## config.mk

```make
export PLATFORM = asap7
export DESIGN_NAME = bitmap_alloc_256
export DESIGN_NICKNAME = d
export VERILOG_FILES = /design/src/rtl/bitmap_alloc_256_pkg.sv /design/src/rtl/bitmap_alloc_256_ram.sv /design/src/rtl/bitmap_alloc_256.sv
export SDC_FILE = /design/constraint.sdc
export NUM_CORES = 1
export LEC_CHECK = 0
export ABC_AREA = 1
export ABC_CLOCK_PERIOD_IN_PS = 935
export BUFFER_PORTS_ARGS = -buffer_cell BUFx2_ASAP7_75t_R
export CAP_MARGIN = 10
export CORE_MARGIN = 3
export CORE_UTILIZATION = 60
export CORNER = WC
export DETAILED_ROUTE_END_ITERATION = 8
export GPL_ROUTABILITY_DRIVEN = 0
export PLACE_DENSITY_LB_ADDON = 0.05
export SLEW_MARGIN = 20
export SYNTH_ARGS = -nofsm -noshare
export SYNTH_HDL_FRONTEND = slang
export SYNTH_SLANG_ARGS = --single-unit
```

## constraint.sdc

```tcl
# times in ps, capacitances in fF
create_clock -name CLK -period 935 [get_ports CLK]
set_input_delay 187 -clock CLK [delete_from_list [all_inputs] [get_ports CLK]]
set_output_delay 187 -clock CLK [all_outputs]
set_load 0.5 [all_outputs]
```

## src/rtl/bitmap_alloc_256_pkg.sv

```systemverilog
// Shared constants and state encoding for the 256-entry bitmap allocator.
package bitmap_alloc_256_pkg;
  localparam int DEPTH = 256;
  localparam int AW    = 8;
  localparam int CW    = 9;

  typedef enum logic [1:0] {
    ST_INIT = 2'd0,
    ST_IDLE = 2'd1,
    ST_SCAN = 2'd2
  } state_e;
endpackage

```

## src/rtl/bitmap_alloc_256_ram.sv

```systemverilog
// Behavioural RAM256X1D: one write/read port (A/SPO), one async read port (DPRA/DPO).
// Power-up contents are not relied on; the controller clears every entry after reset.
module bitmap_alloc_256_ram
  import bitmap_alloc_256_pkg::*;
#(
  parameter bit IS_WCLK_INVERTED = 1'b0
) (
  input  logic          WCLK,
  input  logic          WE,
  input  logic          D,
  input  logic [AW-1:0] A,
  input  logic [AW-1:0] DPRA,
  output logic          SPO,
  output logic          DPO
);
  logic             wclk_i;
  logic [DEPTH-1:0] mem_q;
  logic [DEPTH-1:0] mem_d;

  assign wclk_i = WCLK ^ IS_WCLK_INVERTED;

  always_comb begin
    mem_d = mem_q;
    if (WE) mem_d[A] = D;
  end

  always_ff @(posedge wclk_i) mem_q <= mem_d;

  assign SPO = mem_q[A];
  assign DPO = mem_q[DPRA];
endmodule

```

## src/rtl/bitmap_alloc_256.sv

```systemverilog
// Bitmap allocation controller: post-reset clear sweep, next-fit allocate, checked free.
module bitmap_alloc_256
  import bitmap_alloc_256_pkg::*;
#(
  parameter bit NEXT_FIT = 1'b1
) (
  input  logic          CLK,
  input  logic          RST,
  input  logic          ALLOC_REQ,
  output logic          ALLOC_ACK,
  output logic          ALLOC_FAIL,
  output logic [AW-1:0] ALLOC_IDX,
  input  logic          FREE_REQ,
  input  logic [AW-1:0] FREE_IDX,
  output logic          FREE_ACK,
  output logic          FREE_ERR,
  input  logic [AW-1:0] QUERY_IDX,
  output logic          QUERY_BIT,
  output logic [CW-1:0] FREE_CNT,
  output logic          INIT_DONE,
  output logic          BUSY
);
  state_e        state_q, state_d;
  logic [AW-1:0] ptr_q, ptr_d;
  logic [AW-1:0] hint_q, hint_d;
  logic [AW-1:0] idx_q, idx_d;
  logic [CW-1:0] cnt_q, cnt_d;
  logic          alloc_ack_q, alloc_ack_d;
  logic          alloc_fail_q, alloc_fail_d;
  logic          free_ack_q, free_ack_d;
  logic          free_err_q, free_err_d;
  logic          init_done_q, init_done_d;

  logic          idle_accept, take_free, take_alloc;
  logic          ram_we, ram_d, ram_spo;
  logic [AW-1:0] ram_a;

  // A request still high during its own ACK cycle must not be taken again.
  assign idle_accept = (state_q == ST_IDLE) && !alloc_ack_q && !free_ack_q;
  assign take_free   = idle_accept && FREE_REQ;
  assign take_alloc  = idle_accept && !FREE_REQ && ALLOC_REQ;
  assign ram_a       = take_free ? FREE_IDX : ptr_q;

  bitmap_alloc_256_ram #(.IS_WCLK_INVERTED(1'b0)) u_ram (
    .WCLK (CLK),
    .WE   (ram_we),
    .D    (ram_d),
    .A    (ram_a),
    .DPRA (QUERY_IDX),
    .SPO  (ram_spo),
    .DPO  (QUERY_BIT)
  );

  always_ff @(posedge CLK) begin
    if (RST) state_q <= ST_INIT;
    else     state_q <= state_d;
  end

  always_comb begin
    state_d = state_q;
    unique case (state_q)
      ST_INIT: if (ptr_q == {AW{1'b1}}) state_d = ST_IDLE;
      ST_IDLE: if (take_alloc && cnt_q != '0) state_d = ST_SCAN;
      ST_SCAN: if (!ram_spo) state_d = ST_IDLE;
      default: state_d = ST_INIT;
    endcase
  end

  always_comb begin
    ptr_d        = ptr_q;
    hint_d       = hint_q;
    idx_d        = idx_q;
    cnt_d        = cnt_q;
    init_done_d  = init_done_q;
    alloc_ack_d  = 1'b0;
    alloc_fail_d = 1'b0;
    free_ack_d   = 1'b0;
    free_err_d   = 1'b0;
    ram_we       = 1'b0;
    ram_d        = 1'b0;
    unique case (state_q)
      ST_INIT: begin
        ram_we = 1'b1;
        ptr_d  = ptr_q + 1'b1;
        if (ptr_q == {AW{1'b1}}) init_done_d = 1'b1;
      end
      ST_IDLE: begin
        if (take_free) begin
          free_ack_d = 1'b1;
          // Only a real 1->0 flip touches the RAM and the count.
          if (ram_spo) begin
            ram_we = 1'b1;
            cnt_d  = cnt_q + 1'b1;
          end else begin
            free_err_d = 1'b1;
          end
        end else if (take_alloc) begin
          if (cnt_q == '0) begin
            alloc_ack_d  = 1'b1;
            alloc_fail_d = 1'b1;
          end else begin
            ptr_d = NEXT_FIT ? hint_q : '0;
          end
        end
      end
      ST_SCAN: begin
        if (!ram_spo) begin
          ram_we      = 1'b1;
          ram_d       = 1'b1;
          cnt_d       = cnt_q - 1'b1;
          idx_d       = ptr_q;
          hint_d      = ptr_q + 1'b1;
          alloc_ack_d = 1'b1;
        end else begin
          ptr_d = ptr_q + 1'b1;
        end
      end
      default: ;
    endcase
  end

  always_ff @(posedge CLK) begin
    if (RST) begin
      ptr_q        <= '0;
      hint_q       <= '0;
      idx_q        <= '0;
      cnt_q        <= CW'(DEPTH);
      init_done_q  <= 1'b0;
      alloc_ack_q  <= 1'b0;
      alloc_fail_q <= 1'b0;
      free_ack_q   <= 1'b0;
      free_err_q   <= 1'b0;
    end else begin
      ptr_q        <= ptr_d;
      hint_q       <= hint_d;
      idx_q        <= idx_d;
      cnt_q        <= cnt_d;
      init_done_q  <= init_done_d;
      alloc_ack_q  <= alloc_ack_d;
      alloc_fail_q <= alloc_fail_d;
      free_ack_q   <= free_ack_d;
      free_err_q   <= free_err_d;
    end
  end

  assign ALLOC_ACK  = alloc_ack_q;
  assign ALLOC_FAIL = alloc_fail_q;
  assign ALLOC_IDX  = idx_q;
  assign FREE_ACK   = free_ack_q;
  assign FREE_ERR   = free_err_q;
  assign FREE_CNT   = cnt_q;
  assign INIT_DONE  = init_done_q;
  assign BUSY       = (state_q != ST_IDLE);
endmodule

```

## asap7_excerpts/config.mk

```make
# Some lines of asap7/config.mk
# The design's config.mk overrides what is set with ?=.
export DONT_USE_CELLS          = *x1p*_ASAP7* *xp*_ASAP7*
export DONT_USE_CELLS          += SDF* ICG*
export IO_PLACER_H             ?= M4
export IO_PLACER_V             ?= M5
export PLACE_DENSITY ?= 0.60
export MIN_ROUTING_LAYER       ?= M2
export MIN_CLK_ROUTING_LAYER   ?= M4
export MAX_ROUTING_LAYER       ?= M7
```

## asap7_excerpts/tech.lef

```lef
# Some lines of asap7/lef/asap7_tech_1x_201209.lef
LAYER M1
  TYPE ROUTING ;
  DIRECTION VERTICAL ;
  PITCH 0.036 ;
  WIDTH 0.018 ;
END M1
LAYER M2
  TYPE ROUTING ;
  DIRECTION HORIZONTAL ;
  WIDTH 0.018 ;
  PITCH 0.045 0.036 ;
END M2
LAYER M3
  TYPE ROUTING ;
  DIRECTION VERTICAL ;
  PITCH 0.036 ;
  WIDTH 0.018 ;
END M3
LAYER M4
  TYPE ROUTING ;
  DIRECTION HORIZONTAL ;
  PITCH 0.048 ;
  WIDTH 0.024 ;
END M4
LAYER M5
  TYPE ROUTING ;
  DIRECTION VERTICAL ;
  PITCH 0.048 ;
  WIDTH 0.024 ;
END M5
LAYER M6
  TYPE ROUTING ;
  DIRECTION HORIZONTAL ;
  PITCH 0.064 ;
  WIDTH 0.032 ;
END M6
LAYER M7
  TYPE ROUTING ;
  DIRECTION VERTICAL ;
  PITCH 0.064 ;
  WIDTH 0.032 ;
  TYPE ROUTING ;
  DIRECTION VERTICAL ;
END M7
# Some lines of asap7/lef/asap7sc7p5t_28_R_1x_220121a.lef
SITE asap7sc7p5t
  CLASS CORE ;
  SIZE 0.054 BY 0.270 ;
END asap7sc7p5t
```

## asap7_excerpts/setRC.tcl

```tcl
# Some lines of asap7/setRC.tcl
# kohm/um and fF/um, for estimates until the routed wires are extracted.
set_layer_rc -layer M2 -resistance 4.62311E-02 -capacitance 1.84542E-01
set_layer_rc -layer M3 -resistance 3.63251E-02 -capacitance 1.53955E-01
set_layer_rc -layer M4 -resistance 2.03083E-02 -capacitance 1.89434E-01
set_layer_rc -layer M5 -resistance 1.93005E-02 -capacitance 1.71593E-01
set_layer_rc -layer M6 -resistance 1.18619E-02 -capacitance 1.76146E-01
set_layer_rc -layer M7 -resistance 1.25311E-02 -capacitance 1.47030E-01
set_wire_rc -signal -resistance 3.23151E-02 -capacitance 1.73323E-01
set_wire_rc -clock -resistance 5.13971E-02 -capacitance 1.44549E-01
```

## asap7_excerpts/cells.lib

```liberty
/* Excerpt of the cell library that the flow read, with its values unchanged. It holds, for a
   selection of cell families, the type with the most instances after synthesis of the first run.
   Some cells of the worst setup path after layout of the first run are included. Some of that
   path's arcs have their delay table, with only the index points near the path's slews and loads.
   The other tables are samples, cut to their first index points. All files have the units and
   conditions of the first. Other cells, attributes and tables are omitted. */
/* asap7/lib/NLDM/asap7sc7p5t_AO_RVT_SS_nldm_211120.lib.gz */
library (asap7sc7p5t_AO_RVT_SS_nldm_211120) {
  delay_model : table_lookup;
  capacitive_load_unit (1,ff);
  leakage_power_unit : "1pW";
  time_unit : "1ps";
  voltage_unit : "1V";
  nom_temperature : 100;
  nom_voltage : 0.63;
  operating_conditions (PVT_0P63V_100C) {
    process : 1;
    temperature : 100;
    voltage : 0.63;
  }
  lu_table_template (delay_template_7x7_x1) {
    variable_1 : input_net_transition;
    variable_2 : total_output_net_capacitance;
  }
  cell (AOI21x1_ASAP7_75t_R) {
    area : 0.11664;
    leakage_power () {
      value : 1808.77;
    }
    pin (Y) {
      direction : output;
      function : "(!A1 * !B) + (!A2 * !B)";
      timing () {
        related_pin : "A2";
        timing_sense : negative_unate;
        timing_type : combinational;
        cell_rise (delay_template_7x7_x1) {
          index_1 ("20, 40, 80, 160");
          index_2 ("0.72, 1.44");
          values ( \
            "18.8221, 23.4439", \
            "22.8421, 28.1972", \
            "28.2825, 34.9589", \
            "35.4307, 43.721" \
          );
        }
      }
    }
    pin (A1) {
      direction : input;
      capacitance : 1.02945;
    }
    pin (A2) {
      direction : input;
      capacitance : 0.885352;
    }
    pin (B) {
      direction : input;
      capacitance : 1.06635;
    }
  }
}
/* asap7/lib/NLDM/asap7sc7p5t_INVBUF_RVT_SS_nldm_220122.lib.gz */
library (asap7sc7p5t_INVBUF_RVT_SS_nldm_211120) {
  lu_table_template (delay_template_7x7_x1) {
    variable_1 : input_net_transition;
    variable_2 : total_output_net_capacitance;
  }
  cell (BUFx5_ASAP7_75t_R) {
    area : 0.11664;
    pin (Y) {
      direction : output;
      function : "A";
      timing () {
        related_pin : "A";
        timing_sense : positive_unate;
        timing_type : combinational;
        cell_rise (delay_template_7x7_x1) {
          index_1 ("40, 80, 160");
          index_2 ("23.04, 46.08, 92.16");
          values ( \
            "69.5564, 99.6593, 159.125", \
            "82.1981, 112.096, 171.504", \
            "99.8449, 129.812, 189.369" \
          );
        }
      }
    }
    pin (A) {
      direction : input;
      capacitance : 0.587514;
    }
  }
  cell (INVx1_ASAP7_75t_R) {
    area : 0.04374;
    leakage_power () {
      value : 707.158;
    }
    pin (Y) {
      direction : output;
      function : "!A";
    }
    pin (A) {
      direction : input;
      capacitance : 0.578766;
    }
  }
  cell (INVx3_ASAP7_75t_R) {
    area : 0.0729;
    pin (Y) {
      direction : output;
      function : "!A";
      timing () {
        related_pin : "A";
        timing_sense : negative_unate;
        timing_type : combinational;
        cell_fall (delay_template_7x7_x1) {
          index_1 ("40, 80, 160");
          index_2 ("2.88, 5.76, 11.52");
          values ( \
            "19.5175, 26.2252, 36.3408", \
            "26.2912, 36.0137, 49.9321", \
            "35.6306, 49.2485, 68.9588" \
          );
        }
      }
    }
    pin (A) {
      direction : input;
      capacitance : 1.64217;
    }
  }
}
/* asap7/lib/NLDM/asap7sc7p5t_OA_RVT_SS_nldm_211120.lib.gz */
library (asap7sc7p5t_OA_RVT_SS_nldm_211120) {
  lu_table_template (delay_template_7x7_x1) {
    variable_1 : input_net_transition;
    variable_2 : total_output_net_capacitance;
  }
  power_lut_template (power_template_7x7_x1) {
    variable_1 : input_transition_time;
    variable_2 : total_output_net_capacitance;
  }
  cell (OAI21x1_ASAP7_75t_R) {
    area : 0.11664;
    leakage_power () {
      value : 1909.21;
    }
    pin (Y) {
      direction : output;
      function : "(!A1 * !A2) + (!B)";
      timing () {
        related_pin : "A2";
        timing_sense : negative_unate;
        timing_type : combinational;
        cell_fall (delay_template_7x7_x1) {
          index_1 ("40, 80, 160");
          index_2 ("0.72, 1.44, 2.88");
          values ( \
            "18.8855, 22.7291, 29.7873", \
            "24.6344, 29.6402, 38.1555", \
            "32.2809, 39.1273, 50.472" \
          );
        }
      }
      internal_power () {
        related_pin : "B";
        when : "(!A1 * A2)";
        rise_power (power_template_7x7_x1) {
          index_1 ("5, 10, 20");
          index_2 ("0.72, 1.44, 2.88");
          values ( \
            "0.260313, 0.26357, 0.266428", \
            "0.255686, 0.258936, 0.263544", \
            "0.249446, 0.253824, 0.256895" \
          );
        }
      }
    }
    pin (A1) {
      direction : input;
      capacitance : 1.02824;
    }
    pin (A2) {
      direction : input;
      capacitance : 0.874367;
    }
    pin (B) {
      direction : input;
      capacitance : 1.16756;
    }
  }
}
/* asap7/lib/NLDM/asap7sc7p5t_SEQ_RVT_SS_nldm_220123.lib */
library (asap7sc7p5t_SEQ_RVT_SS_nldm_220123) {
  lu_table_template (delay_template_7x7) {
    variable_1 : input_net_transition;
    variable_2 : total_output_net_capacitance;
  }
  cell (DFFHQNx2_ASAP7_75t_R) {
    area : 0.30618;
    pin (QN) {
      direction : output;
      function : "IQN";
      timing () {
        related_pin : "CLK";
        timing_sense : non_unate;
        timing_type : rising_edge;
        cell_rise (delay_template_7x7) {
          index_1 ("20, 40, 80");
          index_2 ("5.76, 11.52");
          values ( \
            "107.081, 129.742", \
            "113.881, 136.535", \
            "124.314, 146.972" \
          );
        }
      }
    }
    pin (CLK) {
      direction : input;
      capacitance : 0.44817;
    }
    pin (D) {
      direction : input;
      capacitance : 0.52508;
    }
    ff (IQN,IQNN) {
      clocked_on : "CLK";
      next_state : "!D";
    }
  }
}
/* asap7/lib/NLDM/asap7sc7p5t_SIMPLE_RVT_SS_nldm_211120.lib.gz */
library (asap7sc7p5t_SIMPLE_RVT_SS_nldm_211120) {
  lu_table_template (delay_template_7x7_x1) {
    variable_1 : input_net_transition;
    variable_2 : total_output_net_capacitance;
  }
  cell (NAND2x1_ASAP7_75t_R) {
    area : 0.08748;
    pin (Y) {
      direction : output;
      function : "(!A) + (!B)";
      timing () {
        related_pin : "A";
        timing_sense : negative_unate;
        timing_type : combinational;
        cell_rise (delay_template_7x7_x1) {
          index_1 ("20, 40, 80, 160");
          index_2 ("0.72, 1.44, 2.88");
          values ( \
            "20.3222, 25.1208, 34.5319", \
            "27.0473, 32.5429, 42.1174", \
            "36.5192, 44.0199, 56.3233", \
            "49.6106, 59.9014, 76.6312" \
          );
        }
      }
    }
    pin (A) {
      direction : input;
      capacitance : 0.924899;
    }
    pin (B) {
      direction : input;
      capacitance : 0.924444;
    }
  }
  cell (NOR2x1_ASAP7_75t_R) {
    area : 0.08748;
    pin (Y) {
      direction : output;
      function : "(!A * !B)";
      timing () {
        related_pin : "B";
        timing_sense : negative_unate;
        timing_type : combinational;
        cell_fall (delay_template_7x7_x1) {
          index_1 ("10, 20, 40, 80");
          index_2 ("2.88, 5.76");
          values ( \
            "22.746, 36.7519", \
            "26.4083, 40.5106", \
            "33.9297, 48.0459", \
            "46.3748, 63.4005" \
          );
        }
      }
    }
    pin (A) {
      direction : input;
      capacitance : 0.940205;
    }
    pin (B) {
      direction : input;
      capacitance : 0.955654;
    }
  }
}
```

* The excerpt's cells in the synthesized netlist of the first run
** Cells by type
- INVx1 :: count 616, total area 26.944 um2
- OAI21x1 :: count 607, total area 70.800 um2
- AOI21x1 :: count 454, total area 52.955 um2
- NAND2x1 :: count 378, total area 33.067 um2
- NOR2x1 :: count 160, total area 13.997 um2
- BUFx5 :: count 22, total area 2.566 um2
- INVx3 :: count 2, total area 0.146 um2
- types not in the excerpt (26) :: count 1277, total area 175.572 um2
- total :: count 3516, total area 376.047 um2

* Slew, load and delay along the final worst setup path of the first run
With extracted wires. A load is pins plus wire; the timer also models wire resistance, so a delay can differ from the table's value at that load.
** Start of the path
- Kind :: flip-flop to flip-flop
- Launch clock arrival :: 133.8 ps
** Arc by arc
- DFFHQNx2 :: pins CLK to QN, edge in and out rise to rise, wire delay to the input 0.0 ps, input slew 23.7 ps, load 6.69 fF, cell delay 111.8 ps, arrival at the output 245.6 ps
- INVx3 :: pins A to Y, edge in and out rise to fall, wire delay to the input 0.3 ps, input slew 72.7 ps, load 7.90 fF, cell delay 38.7 ps, arrival at the output 284.7 ps
- NAND2x2 :: pins B to Y, edge in and out fall to rise, wire delay to the input 0.2 ps, input slew 45.0 ps, load 1.88 fF, cell delay 26.2 ps, arrival at the output 311.1 ps
- NOR2x1 :: pins B to Y, edge in and out rise to fall, wire delay to the input 0.2 ps, input slew 34.9 ps, load 5.23 fF, cell delay 43.1 ps, arrival at the output 354.4 ps
- AOI21x1 :: pins A2 to Y, edge in and out fall to rise, wire delay to the input 0.5 ps, input slew 63.8 ps, load 1.21 fF, cell delay 30.2 ps, arrival at the output 385.2 ps
- BUFx6f :: pins A to Y, edge in and out rise to rise, wire delay to the input 0.1 ps, input slew 45.5 ps, load 16.87 fF, cell delay 47.4 ps, arrival at the output 432.7 ps
- BUFx5 :: pins A to Y, edge in and out rise to rise, wire delay to the input 7.2 ps, input slew 54.6 ps, load 24.82 fF, cell delay 73.1 ps, arrival at the output 512.9 ps
- OAI21x1 :: pins A1 to Y, edge in and out rise to fall, wire delay to the input 5.2 ps, input slew 86.7 ps, load 1.03 fF, cell delay 25.9 ps, arrival at the output 544.1 ps
- AOI21x1 :: pins A2 to Y, edge in and out fall to rise, wire delay to the input 0.1 ps, input slew 27.4 ps, load 1.15 fF, cell delay 23.2 ps, arrival at the output 567.3 ps
- OAI21x1 :: pins A2 to Y, edge in and out rise to fall, wire delay to the input 0.1 ps, input slew 46.3 ps, load 2.56 fF, cell delay 29.3 ps, arrival at the output 596.7 ps
- NAND2x1 :: pins A to Y, edge in and out fall to rise, wire delay to the input 0.7 ps, input slew 51.0 ps, load 1.61 fF, cell delay 36.8 ps, arrival at the output 634.3 ps
- OAI21x1 :: pins A1 to Y, edge in and out rise to fall, wire delay to the input 0.2 ps, input slew 41.0 ps, load 0.98 fF, cell delay 19.6 ps, arrival at the output 654.1 ps
- NAND2x1 :: pins A to Y, edge in and out fall to rise, wire delay to the input 0.1 ps, input slew 38.4 ps, load 2.04 fF, cell delay 35.8 ps, arrival at the output 690.0 ps
- OAI21x1 :: pins A1 to Y, edge in and out rise to fall, wire delay to the input 0.4 ps, input slew 43.3 ps, load 1.69 fF, cell delay 23.8 ps, arrival at the output 714.2 ps
- NAND2x1 :: pins B to Y, edge in and out fall to rise, wire delay to the input 0.2 ps, input slew 26.4 ps, load 4.56 fF, cell delay 44.5 ps, arrival at the output 758.9 ps
- NOR3x2 :: pins B to Y, edge in and out rise to fall, wire delay to the input 1.3 ps, input slew 78.1 ps, load 4.53 fF, cell delay 47.3 ps, arrival at the output 807.5 ps
- NOR2x2 :: pins B to Y, edge in and out fall to rise, wire delay to the input 0.4 ps, input slew 60.2 ps, load 6.71 fF, cell delay 45.4 ps, arrival at the output 853.4 ps
- BUFx6f :: pins A to Y, edge in and out rise to rise, wire delay to the input 0.8 ps, input slew 64.2 ps, load 8.70 fF, cell delay 44.2 ps, arrival at the output 898.3 ps
- BUFx6f :: pins A to Y, edge in and out rise to rise, wire delay to the input 3.7 ps, input slew 32.1 ps, load 25.39 fF, cell delay 51.6 ps, arrival at the output 953.6 ps
- AOI21x1 :: pins A2 to Y, edge in and out rise to fall, wire delay to the input 9.6 ps, input slew 77.3 ps, load 1.12 fF, cell delay 26.7 ps, arrival at the output 989.9 ps
- OAI21x1 :: pins A2 to Y, edge in and out fall to rise, wire delay to the input 0.1 ps, input slew 52.4 ps, load 0.71 fF, cell delay 24.7 ps, arrival at the output 1014.7 ps
** At the end point
- Arrival :: 1014.7 ps
- Data required time :: 1038.8 ps
- Setup slack :: 24.1 ps

==> key figures, run 1 <==
Run status
  • Outcome: complete, no violations

Cells and area
  • Antenna cells: 0
  • Layout area overhead: 3.42%
  • Fraction of layout cells with a size suffix above 1: 0.142
  • Final Cell Area: a little under 400 um2
  • Nets: 3489
  • Fillers: around 3500

Global route
  • Overall Global Routing Usage: 0.118
  • Largest net degree at the start of global routing: 65
  • Total grt overflow: 0
  • Vias in the first global route: between 20000 and 30000
  • First-pass GRT wire length: ~15000 um

Logic synthesis
  • Yosys warning count: 1
  • Distinct cells, synth: 33
  • Mapped cell area: roughly 380 um2
  • Post-synth top area cell: DFFHQNx1
  • Count leader, synth: INVx1
  • Avg Cell Area, Syn: between 0.1 and 0.15 um2
  • Ys async rst share: 0
  • Cells after synthesis: approximately 3500
  • FF+latch count, synth: just under 300
  • Ranking of synthesized cells by area: DFFHQNx1 23%, OAI21x1 19%, AOI21x1 14%
  • Syn Nets: around 3500
  • Sequential fraction of the synthesis area: 0.230
  • Synth Flop Type: DFFHQNx1
  • Top cells by count, synth: 616 x INVx1, 607 x OAI21x1, 454 x AOI21x1, 378 x NAND2x1, 296 x DFFHQNx1
  • Synth top area share: 0.230

Clock network
  • Clock Pin Slew Worst Setup and Hold Paths: 24 ps
  • CTS tree: built
  • Clock Latency Late Sink: 138 ps
  • H-Tree Depth: 1
  • Clk sinks: about 300
  • Root buffer cell: BUFx8
  • Hold-fix buffers, CTS: 0
  • CTS Buf Count: 20
  • CTS max path bufs: 3

Critical path
  • Max stage delay on crit path: 112 ps
  • Critical Path RT: ~1000 ps
  • Most common cell on crit path: OAI21x1
  • CP Launch Type: flop
  • Crit end category: flop
  • Worst-path cell chain: INVx3 -> NAND2x2 -> NOR2x1 -> AOI21x1 -> BUFx6f -> BUFx5 -> OAI21x1 -> AOI21x1 -> OAI21x1 -> NAND2x1 -> OAI21x1 -> NAND2x1 -> OAI21x1 -> NAND2x1 -> NOR3x2 -> NOR2x2 -> BUFx6f -> BUFx6f -> AOI21x1 -> OAI21x1
  • Data arrival time of the worst path: roughly 1000 ps
  • Critical-path top delay cell: DFFHQNx2
  • CP bufs+invs: 5
  • Crit Path Class: reg2reg
  • Worst path top cell family by delay: simple AND/OR/NAND/NOR gates
  • Crit-path max FO: 24

STA
  • Final slew viol count: 0
  • Setup violators final: 0
  • Fin Setup TNS: 0 ps
  • Worst relative slew slack: 0.173
  • Tmin final: between 900 and 1000 ps
  • Final Hold Violating Endpoints: 0
  • RSZ-0062 raised after global routing: no
  • Post-route clock skew: roughly 16 ps
  • Period Utilization, post-route: 0.974
  • Worst Tran Pin Value: ~260 ps
  • FMAX: about 1.1 GHz
  • Worst hold margin: around 77 ps

Floorplan
  • Core Region: around 610 um2
  • Die Ht: ~31 um
  • Rows: 91
  • Initial Util: 0.612
  • I/O pin total: 44
  • Die W: roughly 31 um
  • Die ar.: 963 um2

Route
  • Antenna-violating nets left: 0
  • First-pass DRT Iterations: 4
  • DR WL/cell: ~2.7 um
  • Top Metal Used: M6
  • Routed vias: ~30000
  • M2 wire length: ~3600 um
  • Starting DRC count in detailed routing: ~570
  • DR vias/cell: a little over 8
  • M4 WL post-DR: 1390 um
  • DRC: 0
  • Routed Wire Length: 9830 um
  • M3 WL post-DR: 4670 um

Worst hold path
  • Worst hold path class: reg2reg

Place
  • DP Area: around 380 um2
  • Dpl hpwl: around 7000 um
  • Number of buffers added on ports: 43

Power and ir drop
  • Total power: 0.699 mW
  • Leakage: approximately 5100 nW
  • Peak supply drop: 1.09 mV
  • Total power per unit cell area: 1800 mW/mm2

Job
  • Max-Cap Viols: 0
==> final cells by class <==
cell class                 count  area (um2)  area share
multi-input combinational   2298         237       0.610
sequential                   296        86.3       0.222
inverter                     619        27.2      0.0700
timing repair buffer         233        23.8      0.0613
clock buffer                  28        7.45      0.0192
tap                          182        5.31      0.0136
clock inverter                 8        1.33     0.00341
==> what timing repair did <==
action,CTS,global route
resized for setup,0,2
endpoints found under the setup margin,0,265
setup buffers,0,5
==> metrics by stage <==
| stage | instances | setup slack (ps) | utilization |
|---|---|---|---|
| detailed placement | 3617 | -26.7 | 0.616 |
| finish | 3664 | 24.1 | 0.633 |
| global route | 3664 | 1.02 | 0.633 |
| floorplan | 3516 | 77.9 | - |
| CTS | 3653 | 6.79 | 0.630 |
| global placement | 3615 | -19.4 | 0.615 |
==> logic make-up (layout without fill, tap and decap cells) <==
family / count (synthesis) / count (layout) / synth area share
AND/OR/NAND/NOR: 875 / 875 / 0.206
AO/OA/AOI/OAI: 1400 / 1400 / 0.416
buffers and inverters: 922 / 888 / 0.139
adder cells (fa/ha/maj): 3 / 3 / 0.00124
XOR/XNOR: 20 / 20 / 0.00853
flip-flops: 296 / 296 / 0.230
==> final timing paths <==
kind                         from               end  slack (ps)  cells past startpoint
hold / removal    u_ram.mem_q[23]   u_ram.mem_q[23]          77                      1
setup / recovery       state_q[0]  u_ram.mem_q[242]          24                     20
setup reg to reg       state_q[0]  u_ram.mem_q[242]          24                     20
hold reg to reg   u_ram.mem_q[23]   u_ram.mem_q[23]          77                      1
==> state kept, by name, indices dropped and copies added (netlist names), 2 cells and up <==
| signal | count |
|---|---|
| ALLOC_IDX | 8 |
| FREE_CNT | 9 |
| hint_q | 8 |
| ptr_q | 8 |
| state_q | 2 |
| u_ram.mem_q | 256 |
==> report_power, final <==
| part | internal (mW) | switching, mW |
|---|---|---|
| registers | 0.299 | 0.00276 |
| logic | 0.0515 | 0.0832 |
| clock network | 0.136 | 0.121 |
==> cells in the final DEF, fill, tap and decap left out, drive strengths merged <==
master   Yosys  routed
INV        619     625
OAI21      607     607
AOI21      454     454
NAND2      379     379
DFFHQN     296     296
AND3       274     274
BUF        303     261
AO21       189     189
NOR2       163     163
OA21       123     123
AND2        44      44
OA211       18      18
XOR2        18      18
OR3          9       9
AOI22        4       4
NAND3        4       4
AO221        3       3
OA22         2       2
XNOR2        2       2
MAJ          2       2
CKINVDC      0       2
NOR3         1       1
OR4          1       1
FA           1       1
==> layer usage <==
layer  GRT usage  vias up
M7             0        -
M3         0.234     2085
M5        0.0109        2
M6             0        0
M2         0.288    16200
M1             -    11300
M4        0.0393      151
==> worst reg2reg max path, stage delays in order (launching register included) <==
cell	delay, ps
DFFHQNx2	112
INVx3	39
NAND2x2	26
NOR2x1	43
AOI21x1	31
BUFx6f	47
BUFx5	80
OAI21x1	31
AOI21x1	23
OAI21x1	29
NAND2x1	38
OAI21x1	20
NAND2x1	36
OAI21x1	24
NAND2x1	45
NOR3x2	49
NOR2x2	46
BUFx6f	45
BUFx6f	55
AOI21x1	36
OAI21x1	25
(Power assumes the default switching activity.)
==> run 2, diff against run 1 <==
--- a/config.mk
+++ b/config.mk
@@ -12,6 +12,7 @@
 export CORE_MARGIN = 3
 export CORE_UTILIZATION = 60
 export CORNER = WC
+export CTS_BUF_LIST = BUFx4_ASAP7_75t_R
 export DETAILED_ROUTE_END_ITERATION = 8
 export GPL_ROUTABILITY_DRIVEN = 0
 export PLACE_DENSITY_LB_ADDON = 0.05
==> key figures, run 2 (same netlist as run 1, synthesis figures left out) <==
Run status
  • Outcome: complete, no violations

Power and ir drop
  • Leakage: 5040 nW (-0.68%)
  • Peak supply drop: 0.665 mV (-39%)
  • Total power per unit cell area: 1750 mW/mm2 (-2.7%)
  • Total power: 0.680 mW (-2.6%)

STA
  • Period Utilization, post-route: 0.978 (+0.00354)
  • Tmin final: 914 ps (+3.31 ps)
  • Fin Setup TNS: 0 ps (unchanged)
  • Setup violators final: 0 (unchanged)
  • Post-route clock skew: 15.5 ps (-0.668 ps)
  • Final Hold Violating Endpoints: 0 (unchanged)
  • RSZ-0062 raised after global routing: no
  • Worst hold margin: 76.5 ps (-0.0370 ps)
  • Worst relative slew slack: 0.161 (-0.0123)
  • FMAX: 1.09 GHz (-0.36%)
  • Final slew viol count: 0 (unchanged)
  • Worst Tran Pin Value: 269 ps (+3.95 ps)

Clock network
  • CTS max path bufs: 3 (unchanged)
  • Clock Pin Slew Worst Setup and Hold Paths: 29 ps (+5 ps)
  • H-Tree Depth: 2 (+1)
  • Hold-fix buffers, CTS: 0 (unchanged)
  • CTS tree: built
  • Root buffer cell: BUFx4
  • Clock Latency Late Sink: 160 ps (+22 ps)
  • CTS Buf Count: 57 (+190%)
  • Clk sinks: 296 (unchanged)

Floorplan
  • Die ar.: 963 um2 (unchanged)
  • I/O pin total: 44 (unchanged)
  • Die Ht: 31.0 um (unchanged)
  • Core Region: 614 um2 (unchanged)
  • Initial Util: 0.612 (unchanged)
  • Die W: 31.0 um (unchanged)
  • Rows: 91 (unchanged)

Route
  • Routed Wire Length: 9910 um (+0.89%)
  • Routed vias: 30200 (+1.4%)
  • DR WL/cell: 2.66 um (-0.82%)
  • DR vias/cell: 8.09 (-0.35%)
  • Starting DRC count in detailed routing: 592 (+4.6%)
  • Antenna-violating nets left: 0 (unchanged)
  • First-pass DRT Iterations: 4 (unchanged)
  • DRC: 0 (unchanged)

Place
  • Cell count after placement: 3617 (unchanged)
  • DP Area: 378 um2 (unchanged)
  • Number of buffers added on ports: 43 (unchanged)
  • Dpl hpwl: 6990 um (unchanged)

Critical path
  • Crit end category: flop
  • CP Launch Point: state_q[0]
  • Critical Path RT: 1062 ps (+23 ps)
  • Reg2reg start: state_q[0]
  • Worst R2R Path Depth: 20 (unchanged)
  • Crit Path Class: reg2reg
  • Crit-path max FO: 20 (-17%)
  • Data arrival time of the worst path: 1041 ps (+26 ps)
  • CP Launch Type: flop

Cells and area
  • Commonest non-fill, non-tap cell in the layout: INVx1
  • Max FFs per register: 256 (unchanged)
  • Final Cell Area: 389 um2 (about the same)
  • Fin cells: 3727 (+1.7%)
  • Antenna cells: 0 (unchanged)
  • Most frequent cells in the layout: 612 x INVx1, 607 x OAI21x1, 454 x AOI21x1
  • Layout area overhead: 3.51% (about the same)
  • Nets: 3526 (+1.1%)
  • Fraction of layout cells with a size suffix above 1: 0.157 (+0.0153)
  • Most flop-heavy register: u_ram.mem_q

Global route
  • First-pass GRT wire length: 15000 um (+0.92%)
  • Overall Global Routing Usage: 0.120 (+0.00160)
  • Largest net degree at the start of global routing: 65 (unchanged)
  • Vias in the first global route: 27000 (+1.2%)
  • Total grt overflow: 0 (unchanged)

Worst hold path
  • Worst hold path class: reg2reg
  • Hold Path Origin: u_ram.mem_q[159]
  • Hold Path Stages: 1 (unchanged)

Job
  • Max-Cap Viols: 0 (unchanged)
[run 2: where the power goes]
part           leakage, nW  internal, mW  total, mW  switching [mW]
logic                 3940        0.0515      0.139          0.0832
clock network          143         0.118      0.240           0.122
registers              954         0.298      0.302         0.00278
total                 5040         0.468      0.680           0.208
[run 2: through the flow]
step                utilization  setup slack [ps]
floorplan                     -              77.9
CTS                       0.631              7.39
finish                    0.634              20.8
global route              0.634             0.193
global placement          0.615             -19.4
detailed placement        0.616             -26.7
[run 2: final cells by class]
| cell class | instances | area, um2 |
|---|---|---|
| Multi-Input combinational cell | 2298 | 237 |
| Fill cell | 3526 | 225 |
| Sequential cell | 296 | 86.3 |
| Inverter | 619 | 27.2 |
| Timing Repair Buffer | 233 | 23.8 |
| Clock buffer | 76 | 7.76 |
| Tap cell | 182 | 5.31 |
| Clock inverter | 23 | 1.39 |
[run 2: routing by layer]
| layer | vias to the layer above | global-route usage | routed length (um) |
|---|---|---|---|
| M1 | 11400 | - | - |
| M2 | 16500 | 0.290 | 3670 |
| M3 | 2107 | 0.235 | 4670 |
| M4 | 177 | 0.0428 | 1430 |
| M5 | 2 | 0.0136 | 144 |
| M6 | 0 | 0 | 3 |
| M7 | - | 0 | 0 |
[run 2: critical path: stages, from the launching register on]
cell      delay (ps)
DFFHQNx2         113
INVx3             40
NAND2x2           27
NOR2x1            44
AOI21x1           30
BUFx6f            47
BUFx5             73
OAI21x1           26
AOI21x1           23
OAI21x1           31
NAND2x1           38
OAI21x1           20
NAND2x1           35
OAI21x1           23
NAND2x1           44
NOR3x2            47
NOR2x2            45
BUFx6f            44
BUFx5             57
AOI21x1           24
OAI21x1           27
[run 2: final timing paths]
path | slack [ps] | end
setup / recovery | 21 | u_ram.mem_q[113]
hold reg to reg | 77 | u_ram.mem_q[159]
setup reg to reg | 21 | u_ram.mem_q[113]
hold / removal | 77 | u_ram.mem_q[159]
[run 2: repair_timing]
item / in CTS / in global routing
endpoints found under the setup margin: 0 / 269
setup buffers: 0 / 5
endpoints found under the hold margin: 0 / 0
resized for setup: 0 / 2
